### src/rtl/router_psum_load.sv
// router_psum_load: fetches X_dim consecutive partial sums from the GLB,
// packs them into one lane vector (lane 0 in the LSBs) and hands the vector
// to the PE psum scratchpads with a one-cycle load strobe.
module router_psum_load #(
  parameter int DATA_BITWIDTH     = 16,
  parameter int ADDR_BITWIDTH_GLB = 10,
  parameter int X_dim             = 5,
  parameter int NUM_ITER          = 8,
  parameter int PSUM_READ_ADDR    = 0
) (
  input  logic                             clk,
  input  logic                             reset,
  input  logic                             read_psum_ctrl,
  output logic [ADDR_BITWIDTH_GLB-1:0]     r_addr_glb_psum,
  output logic                             read_en_glb_psum,
  input  logic [DATA_BITWIDTH-1:0]         r_data_glb_psum,
  output logic [DATA_BITWIDTH*X_dim-1:0]   w_data_spad_psum,
  output logic                             load_en_spad_psum,
  output logic                             busy
);

  localparam int CNT_W  = $clog2(X_dim);
  localparam int ITER_W = (NUM_ITER > 1) ? $clog2(NUM_ITER) : 1;
  localparam int VEC_W  = DATA_BITWIDTH * X_dim;

  typedef enum logic [1:0] {
    IDLE      = 2'd0,
    READ_GLB  = 2'd1,
    WAIT_DATA = 2'd2,
    LOAD_SPAD = 2'd3
  } state_e;

  state_e                       state_q, state_d;
  logic [ADDR_BITWIDTH_GLB-1:0] addr_q, addr_d;
  logic                         read_en_q, read_en_d;
  logic                         load_en_q, load_en_d;
  logic                         busy_q, busy_d;
  logic [ITER_W-1:0]            iter_q, iter_d;
  logic [CNT_W-1:0]             issue_cnt_q, issue_cnt_d;
  logic [CNT_W-1:0]             cap_cnt_q, cap_cnt_d;
  logic                         rd_en_dly_q, rd_en_dly_d;
  logic [VEC_W-1:0]             wdata_q, wdata_d;

  logic [ADDR_BITWIDTH_GLB-1:0] vec_base_s;
  logic                         start_s;

  // Base address of the current vector; the product is formed at 32 bits and
  // truncated so the GLB address wraps modulo 2^ADDR_BITWIDTH_GLB.
  always_comb begin
    vec_base_s = ADDR_BITWIDTH_GLB'(32'(PSUM_READ_ADDR) + (32'(iter_q) * 32'(X_dim)));
    start_s    = (state_q == IDLE) && read_psum_ctrl;
  end

  // Sequencer next-state: issue X_dim reads, wait one cycle for the last word,
  // then strobe the load and advance the vector index.
  always_comb begin
    state_d     = state_q;
    addr_d      = addr_q;
    read_en_d   = read_en_q;
    load_en_d   = 1'b0;
    iter_d      = iter_q;
    issue_cnt_d = issue_cnt_q;
    case (state_q)
      IDLE: begin
        if (read_psum_ctrl) begin
          state_d     = READ_GLB;
          addr_d      = vec_base_s;
          read_en_d   = 1'b1;
          issue_cnt_d = {CNT_W{1'b0}};
        end else begin
          read_en_d   = 1'b0;
        end
      end
      READ_GLB: begin
        if (issue_cnt_q == CNT_W'(X_dim - 1)) begin
          state_d     = WAIT_DATA;
          read_en_d   = 1'b0;
        end else begin
          issue_cnt_d = issue_cnt_q + CNT_W'(1);
          addr_d      = addr_q + ADDR_BITWIDTH_GLB'(1);
          read_en_d   = 1'b1;
        end
      end
      WAIT_DATA: begin
        state_d   = LOAD_SPAD;
        read_en_d = 1'b0;
        load_en_d = 1'b1;
      end
      LOAD_SPAD: begin
        state_d   = IDLE;
        read_en_d = 1'b0;
        if (iter_q == ITER_W'(NUM_ITER - 1)) begin
          iter_d = {ITER_W{1'b0}};
        end else begin
          iter_d = iter_q + ITER_W'(1);
        end
      end
      default: begin
        state_d   = IDLE;
        read_en_d = 1'b0;
      end
    endcase
    busy_d = (state_d != IDLE);
  end

  // Capture path: GLB data arrives one cycle after the read enable, so a
  // delayed enable steers each returning word into the next lane in order.
  always_comb begin
    rd_en_dly_d = read_en_q;
    wdata_d     = wdata_q;
    if (start_s) begin
      cap_cnt_d = {CNT_W{1'b0}};
    end else if (rd_en_dly_q) begin
      for (int j = 0; j < X_dim; j++) begin
        wdata_d[j*DATA_BITWIDTH +: DATA_BITWIDTH] =
          (cap_cnt_q == CNT_W'(j)) ? r_data_glb_psum
                                   : wdata_q[j*DATA_BITWIDTH +: DATA_BITWIDTH];
      end
      cap_cnt_d = cap_cnt_q + CNT_W'(1);
    end else begin
      cap_cnt_d = cap_cnt_q;
    end
  end

  // State and output registers; a synchronous reset aborts any transfer.
  always_ff @(posedge clk) begin
    if (reset) begin
      state_q     <= IDLE;
      addr_q      <= ADDR_BITWIDTH_GLB'(PSUM_READ_ADDR);
      read_en_q   <= 1'b0;
      load_en_q   <= 1'b0;
      busy_q      <= 1'b0;
      iter_q      <= {ITER_W{1'b0}};
      issue_cnt_q <= {CNT_W{1'b0}};
      cap_cnt_q   <= {CNT_W{1'b0}};
      rd_en_dly_q <= 1'b0;
      wdata_q     <= {VEC_W{1'b0}};
    end else begin
      state_q     <= state_d;
      addr_q      <= addr_d;
      read_en_q   <= read_en_d;
      load_en_q   <= load_en_d;
      busy_q      <= busy_d;
      iter_q      <= iter_d;
      issue_cnt_q <= issue_cnt_d;
      cap_cnt_q   <= cap_cnt_d;
      rd_en_dly_q <= rd_en_dly_d;
      wdata_q     <= wdata_d;
    end
  end

  assign r_addr_glb_psum   = addr_q;
  assign read_en_glb_psum  = read_en_q;
  assign w_data_spad_psum  = wdata_q;
  assign load_en_spad_psum = load_en_q;
  assign busy              = busy_q;

endmodule

### config.mk
export PLATFORM = ihp-sg13g2
export DESIGN_NAME = router_psum_load
export DESIGN_NICKNAME = d
export VERILOG_FILES = /design/src/rtl/router_psum_load.sv
export SDC_FILE = /design/constraint.sdc
export NUM_CORES = 1
export LEC_CHECK = 0
export BUFFER_PORTS_ARGS = -buffer_cell sg13g2_buf_2
export CELL_PAD_IN_SITES_DETAIL_PLACEMENT = 0
export CELL_PAD_IN_SITES_GLOBAL_PLACEMENT = 2
export CORE_MARGIN = 20
export CORE_UTILIZATION = 37
export CTS_CLUSTER_DIAMETER = 60
export DETAILED_ROUTE_END_ITERATION = 7
export PLACE_DENSITY_LB_ADDON = 0.1
export SYNTH_ARGS = -nofsm -noshare
export SYNTH_HDL_FRONTEND = slang
export SYNTH_SLANG_ARGS = --single-unit
### constraint.sdc
create_clock -name clk -period 1.2 [get_ports clk]
set_input_delay 0.18 -clock clk [delete_from_list [all_inputs] [get_ports clk]]
set_output_delay 0.18 -clock clk [all_outputs]
set_load 0.03 [all_outputs]
# Word level (Yosys, flattened, before mapping)
# Cells that the tools add are included.
dict set report totals {
  regBits 105
  in_bits 19
  wordCells 58
}
dict set report classes {
  add_sub_neg 4
  mul 1
  eq_ne 11
  muxes 14
  n_bitwise 1
  reduce_logical 13
}
# op count
set op_table {}
lappend op_table {{two-way mux 10 bit} 2}
lappend op_table {{one-hot mux 10 bit (2 select lines)} 1}
lappend op_table {{AND reduction 3 bit} 6}
lappend op_table {{adder 10 x 1 -> 10 bit (second input constant)} 1}
lappend op_table {{adder 3 x 1 -> 3 bit (second input constant)} 3}
lappend op_table {{equality test 3 bit (second input constant)} 3}
lappend op_table {{two-way mux 3 bit} 3}
lappend op_table {{one-hot mux 2 bit (4 select lines)} 1}
lappend op_table {{equality test 3 x 2 -> 1 bit (second input constant)} 2}
lappend op_table {{multiplier 3 x 3 -> 6 bit (second input constant)} 1}
lappend op_table {{one-hot mux 3 bit (2 select lines)} 1}
lappend op_table {{equality test 2 bit (second input constant)} 2}
lappend op_table {{two-way mux 2 bit} 2}
lappend op_table {{inequality test 2 bit (second input constant)} 2}
lappend op_table {{nonzero test 2 bit} 2}
lappend op_table {{OR reduction 2 bit} 2}
lappend op_table {{equality test 3 x 1 -> 1 bit (second input constant)} 1}
lappend op_table {{logical NOT 3 bit} 1}
lappend op_table {{two-way mux 1 bit} 3}
lappend op_table {{one-hot mux 1 bit (3 select lines)} 1}
lappend op_table {{equality test 2 x 1 -> 1 bit (second input constant)} 1}
lappend op_table {{logical NOT 2 bit} 1}
lappend op_table {{logical AND 1 bit} 1}
lappend op_table {{NOT 1 bit} 1}

# Logic depth before layout (Yosys ltp)
# Gate-level depths: netlist (run 1).
dict set report depth {
  ltp_word 4
  mapped_depth 8
  ltp_nobuf 4
}

# Worst setup path before layout (run 1)
# Ideal clock, no wire load.
dict set report synth_timing {
  path_type {register to register}
  startpoint {register addr_q[1] (netlist: r_addr_glb_psum[1])}
  endpoint {register addr_q[9] (netlist: r_addr_glb_psum[9])}
  setup_ns 0.118
  arrival_time_ns 0.947
  setup_slack_ns 0.135
  path_stages_with_launch 6
  path_buffers 1
  synth_period_minus_slack_ns 1.065
  cell_sequence {dfrbpq_1 nand4_1 buf_2 nor4_2 nand3_1 mux2_1}
}
dict set report synth_via {
  elab_chain_len 3
}
# item line
set synth_lines {}
lappend synth_lines {{from (decl)} 34} ;# logic [ADDR_BITWIDTH_GLB-1:0] addr_q, addr_d;
lappend synth_lines {{from (signal assigned)} 129} ;# addr_q <= ADDR_BITWIDTH_GLB'(PSUM_READ_ADDR);
lappend synth_lines {{from (signal assigned)} 140} ;# addr_q <= addr_d;
lappend synth_lines {{adder 10 x 1 -> 10 bit} 80} ;# addr_d = addr_q + ADDR_BITWIDTH_GLB'(1);
lappend synth_lines {{two-way mux 10 bit} 75} ;# if (issue_cnt_q == CNT_W'(X_dim - 1)) begin
lappend synth_lines {{one-hot mux 10 bit (2 select lines)} 63} ;# case (state_q)
# No other way between the ends. The select of a mux whose other input is x is not followed.
# A chain may end at the register's enable or synchronous reset.

# Final worst setup path (run 1)
dict set report layout_timing {
  startpoint {register state_q[0]}
  endpoint {register addr_q[9] (netlist: r_addr_glb_psum[9])}
}
dict set report layout_via {
  elab_chain_len 3
  word_cells_on_any_way 7
  classes_between {eq/ne (3); mux (1); reduce/logical (3)}
}
# item line
set layout_lines {}
lappend layout_lines {{from (decl)} 33} ;# state_e state_q, state_d;
lappend layout_lines {{from (signal assigned)} 139} ;# state_q <= state_d;
lappend layout_lines {{equality test 2 x 1 -> 1 bit / logical NOT 2 bit (equally long branches)} 63}
lappend layout_lines {{inequality test 2 bit (no line) / nonzero test 2 bit (equally long branches)} --}
lappend layout_lines {{AND reduction 3 bit (no line)} --}
# Several ways; a longest one is shown, not always the timed one.

==> results of run 1 <==
## power by group through the flow
| stage | clock network (uW) | registers (uW) | logic, uW |
|---|---|---|---|
| global placement | 0 | 4850 | 415 |
| floorplan | 0 | 4880 | 250 |
| detailed placement | 0 | 4850 | 418 |
| global route | 3240 | 4810 | 471 |
| CTS | 3110 | 4810 | 420 |
| finish | 3050 | 4810 | 420 |
## through the flow
| stage | util, % | instances |
|---|---|---|
| 2_1_floorplan | - | 638 |
| 3_3_place_gp | 45.0 | 777 |
| 3_5_place_dp | 45.0 | 777 |
| 4_1_cts | 48.2 | 801 |
| 5_1_grt | 48.2 | 801 |
| 6_report | 48.2 | 801 |
## worst paths after layout
kind / start / to / slack, ns / cells after the start
max: state_q[0] / r_addr_glb_psum[9] / 0.09 / 6
max reg2reg: state_q[0] / r_addr_glb_psum[9] / 0.09 / 6
min: reset / rd_en_dly_q / 0.07 / 2
min reg2reg: read_en_glb_psum / rd_en_dly_q / 0.28 / 1
## logic make-up (layout without fill, tap and decap cells)
| kind of cell | Yosys count | count (layout) | share of synthesized area, % |
|---|---|---|---|
| AO/OA/AOI/OAI | 189 | 189 | 18.8 |
| XOR/XNOR | 8 | 8 | 1.25 |
| buffers and inverters | 73 | 236 | 9.19 |
| flip-flops | 105 | 105 | 55.2 |
| multiplexers | 3 | 3 | 0.604 |
| other | 1 | 105 | 0.0779 |
| AND/OR/NAND/NOR | 155 | 155 | 14.9 |
## cell usage in the layout, fill, tap and decap left out, types with 6 or more instances in the layout
cell      Yosys  routed
tiehi         1     105
inv_1        14      21
a21oi_1      93      93
nand2b_1      7       7
buf_1        22      61
nor2_1       16      16
buf_16        2      16
nor2b_1       6       6
a21o_1        9       8
buf_2        16     130
dfrbpq_1    105     104
nor3_1        6       6
nand2_1      15      15
nand3_1      91      91
o21ai_1      86      86
## area by class of cell
| cell class | instances | area [um^2] | area share [%] |
|---|---|---|---|
| Sequential cell | 105 | 5150 | 43.5 |
| Multi-Input combinational cell | 355 | 3310 | 28.0 |
| Timing Repair Buffer | 198 | 1760 | 14.9 |
| Tie cell | 105 | 762 | 6.43 |
| Clock buffer | 17 | 749 | 6.33 |
| Inverter | 14 | 76.2 | 0.643 |
| Clock inverter | 7 | 38.1 | 0.322 |
## layer usage
layer   vias up  global-route usage [%]  share of wire (%)
Metal5        -                       0              0.035
Metal4        2                       0                2.6
Metal3       59                    12.8                 45
Metal2     2032                    19.1                 52
Metal1     2385                       -                  -
## worst register-to-register path: cells and delay by family, from the launching register on
family	cells	stage delay, ns
AOI/OAI and AO/OA	1	0.16
DFF	1	0.22
muxes	1	0.15
and+or+nand+nor	2	0.19
buffers and inverters	2	0.28
## sequential cells by signal, indices dropped and copies added (netlist names)
signal / cells
read_en_glb_psum: 1
state_q: 2
issue_cnt_q: 3
r_addr_glb_psum: 10
load_en_spad_psum: 1
rd_en_dly_q: 1
w_data_spad_psum: 80
busy: 1
iter_q: 3
cap_cnt_q: 3
==> impl_metrics.env, run 1 <==
export IMPL_holdWs_ns=0.0684
export IMPL_fillCellCount=1501
export IMPL_setup_ws_ns=0.0851
export IMPL_area_delta_synth_final_pct=27.1
export IMPL_yosysMostFrequentCell="dfrbpq_1"
export IMPL_post_place_ws_ns=0.0361
export IMPL_die_w_um=199
export IMPL_cp_data_required_time_ns=1.38
export IMPL_critPathTopFamily="buffers and inverters"
export IMPL_synth_distinct_cells=30
export IMPL_power_frac_comb_pct=5.1
export IMPL_io_buffers=111
export IMPL_drtAntennaViolNets=0
export IMPL_period_needed_ns=1.11
export IMPL_maxSlewViolCount=0
export IMPL_finalPower_uw=8280
export IMPL_drt_total_wl_um=22800
export IMPL_cts_buffers=17
export IMPL_pwr_share_seq_pct=58.1
export IMPL_drc=0
export IMPL_crit_slowest_cell="dfrbpq_2"
export IMPL_die_y_um=199
export IMPL_gr_usage_all_layers_pct=7.80
export IMPL_core_region_area_um2=24500
export IMPL_start_util_pct=38.0
export IMPL_die_area_um2=39500
export IMPL_power_density_nw_per_um2=699
export IMPL_wl_metal2_um=11900
export IMPL_postLayoutCellArea_um2=11800
export IMPL_fmax_mhz=897
export IMPL_synth_top_cell_area_share_pct=55.2
export IMPL_cts_root_buf="buf_8"
export IMPL_synthFlopType="dfrbpq_1"
export IMPL_max_slew_margin_rel_pct=91.1
export IMPL_hold_viol=0
export IMPL_first_pass_iters=4
export IMPL_worstSetupPathType="flip-flop to flip-flop"
export IMPL_grt_pass1_vias=4716
export IMPL_gp_congestion=0.504
export IMPL_cts_tree="built"
export IMPL_internal_power_uw=6930
export IMPL_grt_max_degree=17
export IMPL_cts_setup_buffers=0
export IMPL_placed_area_um2=11000
export IMPL_hold_path_class="primary input to flip-flop"
export IMPL_setup_violations=0
export IMPL_fin_skew_ns=0.00541
export IMPL_ctsResizeCount=0
export IMPL_synth_commonest_cells="dfrbpq_1 (105), a21oi_1 (93), nand3_1 (91)"
export IMPL_cts_max_path_buffers=2
export IMPL_vias_per_cell=5.59
export IMPL_setup_tns_ns=0
export IMPL_first_iter_violations=219
export IMPL_rows=41
export IMPL_num_vias=4478
export IMPL_htree_levels=4
export IMPL_nets=815
export IMPL_swShare_pct=16.4
export IMPL_num_antenna_cells=0
export IMPL_grt_overflow=0
export IMPL_irDropWorstVdd_mv=15.5
export IMPL_synthesis_area_um2=9320
export IMPL_grt_setup_unrepaired="false"
export IMPL_critical_path_max_stage_delay_ns=0.22
export IMPL_cap_violations=0
export IMPL_pin_count=112
export IMPL_synth_seq_area_share_pct=55.2
export IMPL_metal3_length_um=10300
export IMPL_cts_sinks=105
export IMPL_grt_first_pass_wirelength_um=33900
export IMPL_p_clk_share_pct=36.9
export IMPL_drive_gt1_share_pct=20.0
export IMPL_ys_top_cells_by_area="dfrbpq_1 (55%), a21oi_1 (9.1%), nand3_1 (8.9%)"
export IMPL_status="complete, but fails checks"
export IMPL_n_tap_cell=0
export IMPL_cp_data_arrival_time_ns=1.30
export IMPL_synthCells=534
export IMPL_wl_per_cell_um=28.4
export IMPL_worstMarginPinSlew_ns=0.224
export IMPL_antenna_found_initial=0
export IMPL_p_leak_uw=0.846
export IMPL_hpwlAfterDp_um=17800
export IMPL_violations="fanout limit"
export IMPL_ys_seq_elements=105
export IMPL_drv_fanout=1
export IMPL_synth_top_area_cell="dfrbpq_1"
export IMPL_clkLatencyLatePin_ns=0.30
export IMPL_fin_crit_sh_pct=92.9
export IMPL_postCtsHoldBufs=0
export IMPL_metal4_length_um=582
export IMPL_netSwitchingPower_uw=1350
export IMPL_avgSynthCellArea_um2=17.4
export IMPL_startpoint_type="flip-flop"
export IMPL_clk_pin_slew_ns=0.03
export IMPL_path_buf_inv=2
export IMPL_yosysWarnings=1
export IMPL_cp_end_kind="flip-flop"
export IMPL_worst_path_max_fanout=8
export IMPL_worstPathCellList="nor2b_1 > a221oi_1 > buf_2 > buf_1 > nand3_1 > mux2_1"
Power figures use the tool's default switching activity.
==> run 2, diff against run 1 <==
--- a/config.mk
+++ b/config.mk
@@ -5,11 +5,12 @@
 export SDC_FILE = /design/constraint.sdc
 export NUM_CORES = 1
 export LEC_CHECK = 0
+export ABC_AREA = 1
 export BUFFER_PORTS_ARGS = -buffer_cell sg13g2_buf_2
 export CELL_PAD_IN_SITES_DETAIL_PLACEMENT = 0
 export CELL_PAD_IN_SITES_GLOBAL_PLACEMENT = 2
-export CORE_MARGIN = 20
-export CORE_UTILIZATION = 37
+export CORE_MARGIN = 35
+export CORE_UTILIZATION = 36
 export CTS_CLUSTER_DIAMETER = 60
 export DETAILED_ROUTE_END_ITERATION = 7
 export PLACE_DENSITY_LB_ADDON = 0.1
==> impl_metrics.env, run 2 <==
export IMPL_status="complete, but fails checks"
export IMPL_violations="fanout limit"
export IMPL_cap_violations=0
export IMPL_metal4_length_um=231
export IMPL_finalNonFillerCells=745
export IMPL_synth_distinct_cells=28
export IMPL_cts_sinks=105
export IMPL_cp_end_kind="flip-flop"
export IMPL_postCtsHoldBufs=0
export IMPL_drtAntennaViolNets=0
export IMPL_worstMarginPinSlew_ns=0.189
export IMPL_cts_buffers=17
export IMPL_grt_overflow=0
export IMPL_die_area_um2=49200
export IMPL_avgSynthCellArea_um2=17.7
export IMPL_cp_data_required_time_ns=1.37
export IMPL_placedCellCount=717
export IMPL_max_slew_margin_rel_pct=92.5
export IMPL_wl_metal2_um=9850
export IMPL_metal3_length_um=9490
export IMPL_synth_commonest_cells="dfrbpq_1 (105), a21oi_1 (94), o21ai_1 (88)"
export IMPL_pwr_share_seq_pct=58.6
export IMPL_internal_power_uw=6960
export IMPL_power_frac_comb_pct=4.8
export IMPL_setup_violations=0
export IMPL_worstSetupPathType="flip-flop to flip-flop"
export IMPL_critical_path_max_stage_delay_ns=0.21
export IMPL_synth_compound_area_share_pct=20.6
export IMPL_drc=0
export IMPL_clk_pin_slew_ns=0.03
export IMPL_yosysWarnings=1
export IMPL_synth_comb_area_leader="compound AO/OA/AOI/OAI gates"
export IMPL_grt_pass1_vias=3985
export IMPL_period_needed_ns=1.12
export IMPL_wl_per_cell_um=26.3
export IMPL_hold_viol=0
export IMPL_fillCellCount=1337
export IMPL_io_buffers=111
export IMPL_largest_reg_flops=80
export IMPL_fin_util_pct=50.0
export IMPL_rows=39
export IMPL_worstPathCellList="nor3_2 > nor2b_2 > nand2b_2 > nor3_2 > buf_8 > buf_8 > buf_2 > o21ai_1 > a21oi_1"
export IMPL_ff2ff_setup_slack_ns=0.08
export IMPL_worst_path_max_fanout=8
export IMPL_synthFlopType="dfrbpq_1"
export IMPL_irDropWorstVdd_mv=8.75
export IMPL_num_vias=3794
export IMPL_postLayoutCellArea_um2=11200
export IMPL_maxSlewViolCount=0
export IMPL_hold_path_class="primary input to flip-flop"
export IMPL_area_delta_synth_final_pct=34.6
export IMPL_fin_skew_ns=0.00369
export IMPL_n_tap_cell=0
export IMPL_drive_gt1_share_pct=23.4
export IMPL_startpoint_type="flip-flop"
export IMPL_layout_commonest_cell="buf_2"
export IMPL_ys_seq_elements=105
export IMPL_grt_max_degree=17
export IMPL_cp_data_arrival_time_ns=1.29
export IMPL_layout_common_cells="buf_2 (128), tiehi (105), dfrbpq_1 (102)"
export IMPL_path_buf_inv=3
export IMPL_gp_congestion=0.523
export IMPL_crit_slowest_cell="dfrbpq_2"
export IMPL_first_pass_iters=4
export IMPL_power_density_nw_per_um2=742
export IMPL_drt_total_wl_um=19600
export IMPL_fin_crit_sh_pct=93.3
export IMPL_nets=759
export IMPL_synthesis_area_um2=8280
export IMPL_first_iter_violations=143
export IMPL_cts_tree="built"
export IMPL_swShare_pct=16.0
export IMPL_netSwitchingPower_uw=1320
export IMPL_pin_count=112
export IMPL_clkLatencyLatePin_ns=0.30
export IMPL_gr_usage_all_layers_pct=5.27
export IMPL_hpwlAfterDp_um=16200
export IMPL_die_w_um=222
export IMPL_yosys_area_share_simple_pct=7.91
export IMPL_cts_root_buf="buf_8"
export IMPL_placed_area_um2=10300
export IMPL_synth_xor_area_share_pct=0.526
export IMPL_htree_levels=4
export IMPL_fmax_mhz=893
export IMPL_synth_seq_area_share_pct=62.1
export IMPL_synth_top_cell_area_share_pct=62.1
export IMPL_critPathTopFamily="simple AND/OR/NAND/NOR gates"
export IMPL_holdWs_ns=0.0512
export IMPL_core_region_area_um2=22300
export IMPL_drv_fanout=1
export IMPL_antenna_found_initial=0
export IMPL_ys_top_cells_by_area="dfrbpq_1 (62%), a21oi_1 (10%), o21ai_1 (9.6%)"
export IMPL_synth_mux_area_share_pct=0
export IMPL_p_clk_share_pct=36.6
export IMPL_vias_per_cell=5.09
export IMPL_start_util_pct=37.2
export IMPL_cts_max_path_buffers=2
export IMPL_grt_first_pass_wirelength_um=28200
export IMPL_die_y_um=222
export IMPL_synth_top_area_cell="dfrbpq_1"
export IMPL_setup_tns_ns=0
export IMPL_p_leak_uw=0.752
export IMPL_synthCells=468
export IMPL_yosysMostFrequentCell="dfrbpq_1"
export IMPL_num_antenna_cells=0
==> run 2: cell types whose count changed in the layout (fill, tap and decap cells not counted), moves of 3 or more <==
cell	previous run	this run
buf_1	61	39
buf_8	5	8
a21o_1	8	0
xor2_1	5	1
inv_1	21	78
nor2b_1	6	3
nor3_1	6	11
nand2b_1	7	2
nand3_1	91	3
nand2_1	15	20
nor2_1	16	19
nor3_2	0	6
and3_1	3	0
==> run 2: cell type report <==
type	instances	area, um^2	area share, %
inverters	72	394	3.53
clock inverters	7	38.1	0.342
clock buffers	17	749	6.72
flip-flops and latches	105	5150	46.2
multi-input cells	262	2410	21.6
tie cells	105	762	6.83
repair buffers	177	1650	14.8
==> run 2: power groups by stage <==
stage	registers, uW	clock network (uW)	logic (uW)
floorplan	4940	0	182
global placement	4890	0	394
detailed placement	4890	0	395
CTS	4850	3100	397
global route	4850	3240	446
finish	4850	3030	397
==> run 2: final timing paths <==
check	startpoint	end	depth (start not counted)
worst max-delay path	state_q[1]	w_data_spad_psum[33]	9
worst min-delay path	reset	rd_en_dly_q	2
worst max register to register	state_q[1]	w_data_spad_psum[33]	9
worst min register to register	w_data_spad_psum[72]	w_data_spad_psum[72]	2
==> run 2: timing repair <==
item	CTS	global route
endpoints found under the setup margin	5	38
setup buffers	0	4
hold endpoints to repair	0	0
resized for setup	1	7
pin swaps	0	2
==> run 2: per-stage QoR <==
step / power, uW / setup WS, ns
floorplan: 5120 / 0.134
global placement: 5290 / 0.0490
detailed placement: 5290 / -0.0280
CTS: 8350 / 0.0270
global route: 8540 / -0.00273
finish: 8280 / 0.0800
==> run 2: cells by family after synthesis <==
family                    Yosys count
AOI/OAI and AO/OA                 186
xor gates and xnor gates            3
other                               1
and+or+nand+nor                    73
buffers and inverters             100
DFF                               105
==> run 2: metal layers <==
layer | GRT usage [%] | share of wire, %
Metal2 | 11.7 | 50
Metal3 | 9.52 | 48
Metal4 | 0 | 1.2
Metal5 | 0 | 0
==> run 3, diff against run 2 <==
==> constraint.sdc (replaced) <==
create_clock -name clk -period 1.1 [get_ports clk]
set_input_delay 0.165 -clock clk [delete_from_list [all_inputs] [get_ports clk]]
set_output_delay 0.165 -clock clk [all_outputs]
set_load 0.03 [all_outputs]
==> impl_metrics.env, run 3 (synthesis results as in run 2) <==
export IMPL_setup_violations=0
export IMPL_critPathTopFamily="simple AND/OR/NAND/NOR gates"
export IMPL_hpwlAfterDp_um=16300
export IMPL_drc=0
export IMPL_ff2ff_setup_slack_ns=0.01
export IMPL_worstSetupPathType="flip-flop to flip-flop"
export IMPL_hold_depth=2
export IMPL_cts_buffers=17
export IMPL_die_w_um=222
export IMPL_grt_overflow=0
export IMPL_grt_first_pass_wirelength_um=28000
export IMPL_num_vias=3778
export IMPL_p_leak_uw=0.741
export IMPL_drt_total_wl_um=19600
export IMPL_clkLatencyLatePin_ns=0.30
export IMPL_vias_per_cell=5.02
export IMPL_drive_gt1_share_pct=24.6
export IMPL_cp_data_required_time_ns=1.27
export IMPL_drv_fanout=1
export IMPL_crit_slowest_cell="dfrbpq_2"
export IMPL_antenna_found_initial=0
export IMPL_cp_data_arrival_time_ns=1.25
export IMPL_core_region_area_um2=22300
export IMPL_htree_levels=4
export IMPL_first_iter_violations=163
export IMPL_hold_viol=0
export IMPL_power_density_nw_per_um2=793
export IMPL_maxSlewViolCount=0
export IMPL_hold_path_end="state_q[1]"
export IMPL_worst_path_max_fanout=8
export IMPL_worstMarginPinSlew_ns=0.179
export IMPL_largest_reg_flops=80
export IMPL_path_buf_inv=2
export IMPL_grt_max_degree=17
export IMPL_cts_root_buf="buf_8"
export IMPL_cts_max_path_buffers=2
export IMPL_gp_congestion=0.521
export IMPL_rows=39
export IMPL_irDropWorstVdd_mv=6.28
export IMPL_placedCellCount=721
export IMPL_worstPathCellList="nor2b_2 > nand2b_2 > nor3_2 > buf_8 > buf_8 > o21ai_1 > a21oi_1"
export IMPL_cap_violations=0
export IMPL_cts_tree="built"
export IMPL_die_area_um2=49200
export IMPL_violations="fanout limit"
export IMPL_area_delta_synth_final_pct=37.9
export IMPL_gr_usage_all_layers_pct=5.25
export IMPL_nets=767
export IMPL_hold_path_class="primary input to flip-flop"
export IMPL_layout_common_cells="buf_2 (122), tiehi (105), dfrbpq_1 (103)"
export IMPL_status="complete, but fails checks"
export IMPL_fin_skew_ns=0.00462
export IMPL_n_tap_cell=0
export IMPL_postCtsHoldBufs=0
export IMPL_fmax_mhz=921
export IMPL_fin_crit_sh_pct=98.7
export IMPL_r2r_cells=7
export IMPL_num_antenna_cells=0
export IMPL_start_util_pct=37.2
export IMPL_startpoint_type="flip-flop"
export IMPL_cp_common_cell="buf_8"
export IMPL_critical_path_max_stage_delay_ns=0.21
export IMPL_max_slew_margin_rel_pct=92.8
export IMPL_period_needed_ns=1.09
export IMPL_reg2reg_from="rd_en_dly_q"
export IMPL_fin_util_pct=51.3
export IMPL_io_buffers=111
export IMPL_pin_count=112
export IMPL_drtAntennaViolNets=0
export IMPL_grt_setup_unrepaired="true"
export IMPL_hp_start="reset"
export IMPL_wl_per_cell_um=26.0
export IMPL_clk_pin_slew_ns=0.03
export IMPL_r2r_end="w_data_spad_psum[22]"
export IMPL_layout_commonest_cell="buf_2"
export IMPL_first_pass_iters=5
export IMPL_cts_sinks=105
export IMPL_finalNonFillerCells=753
export IMPL_cp_end_kind="flip-flop"
export IMPL_grt_pass1_vias=3957
export IMPL_die_y_um=222
export IMPL_setup_tns_ns=0
export IMPL_finalPower_uw=9060
==> run 3: cell types whose count changed in the layout (fill, tap and decap cells not counted), sizes merged <==
cell  before  now
buf      194  202
==> run 3: how the worst max path moves through the flow <==
stage,start,end,slack [ns],cells past startpoint
after global placement,read_psum_ctrl,w_data_spad_psum[16],0.02,9
final,rd_en_dly_q,w_data_spad_psum[22],0.01,7
after global routing,r_addr_glb_psum[0],r_addr_glb_psum[9],-0.04,8
after CTS,r_addr_glb_psum[2],r_addr_glb_psum[9],0.003,7
after floorplan,r_addr_glb_psum[2],r_addr_glb_psum[9],0.03,7
after detailed placement,rd_en_dly_q,w_data_spad_psum[63],0.002,9
==> run 3: final cells by class <==
type	instances	area, um^2
Fill cell	1317	10900
Tie cell	105	762
Multi-Input combinational cell	262	2420
Clock buffer	17	749
Clock inverter	7	38.1
Timing Repair Buffer	185	1920
Inverter	72	394
Sequential cell	105	5150
==> run 3: timing repair <==
action | CTS | global route
pin swaps | 0 | 6
setup buffers | 0 | 8
resized for setup | 1 | 25
endpoints found under the setup margin | 2 | 62
==> run 3: layer usage <==
layer / share of wire [%] / routed length [um] / GRT usage (%) / up-vias
Metal4: 0.42 / 83 / 0 / 0
Metal1: - / - / - / 2095
Metal5: 0 / 0 / 0 / -
Metal2: 51 / 10000 / 11.8 / 1654
Metal3: 48 / 9470 / 9.43 / 29
==> run 3: stage by stage <==
stage,hold slack [ns],instance area (um^2),worst slack [ns]
6_report,0.0416,11400,0.0143
5_1_grt,0.0358,11400,-0.0350
4_1_cts,0.0314,11200,0.00279
3_5_place_dp,0.277,10400,0.00183
3_3_place_gp,0.274,10400,0.0244
2_1_floorplan,0.262,9040,0.0340
==> run 3: report_power, final <==
part	internal, uW	switching [uW]
Sequential	5260	27.7
Clock	2200	1110
Combinational	160	307
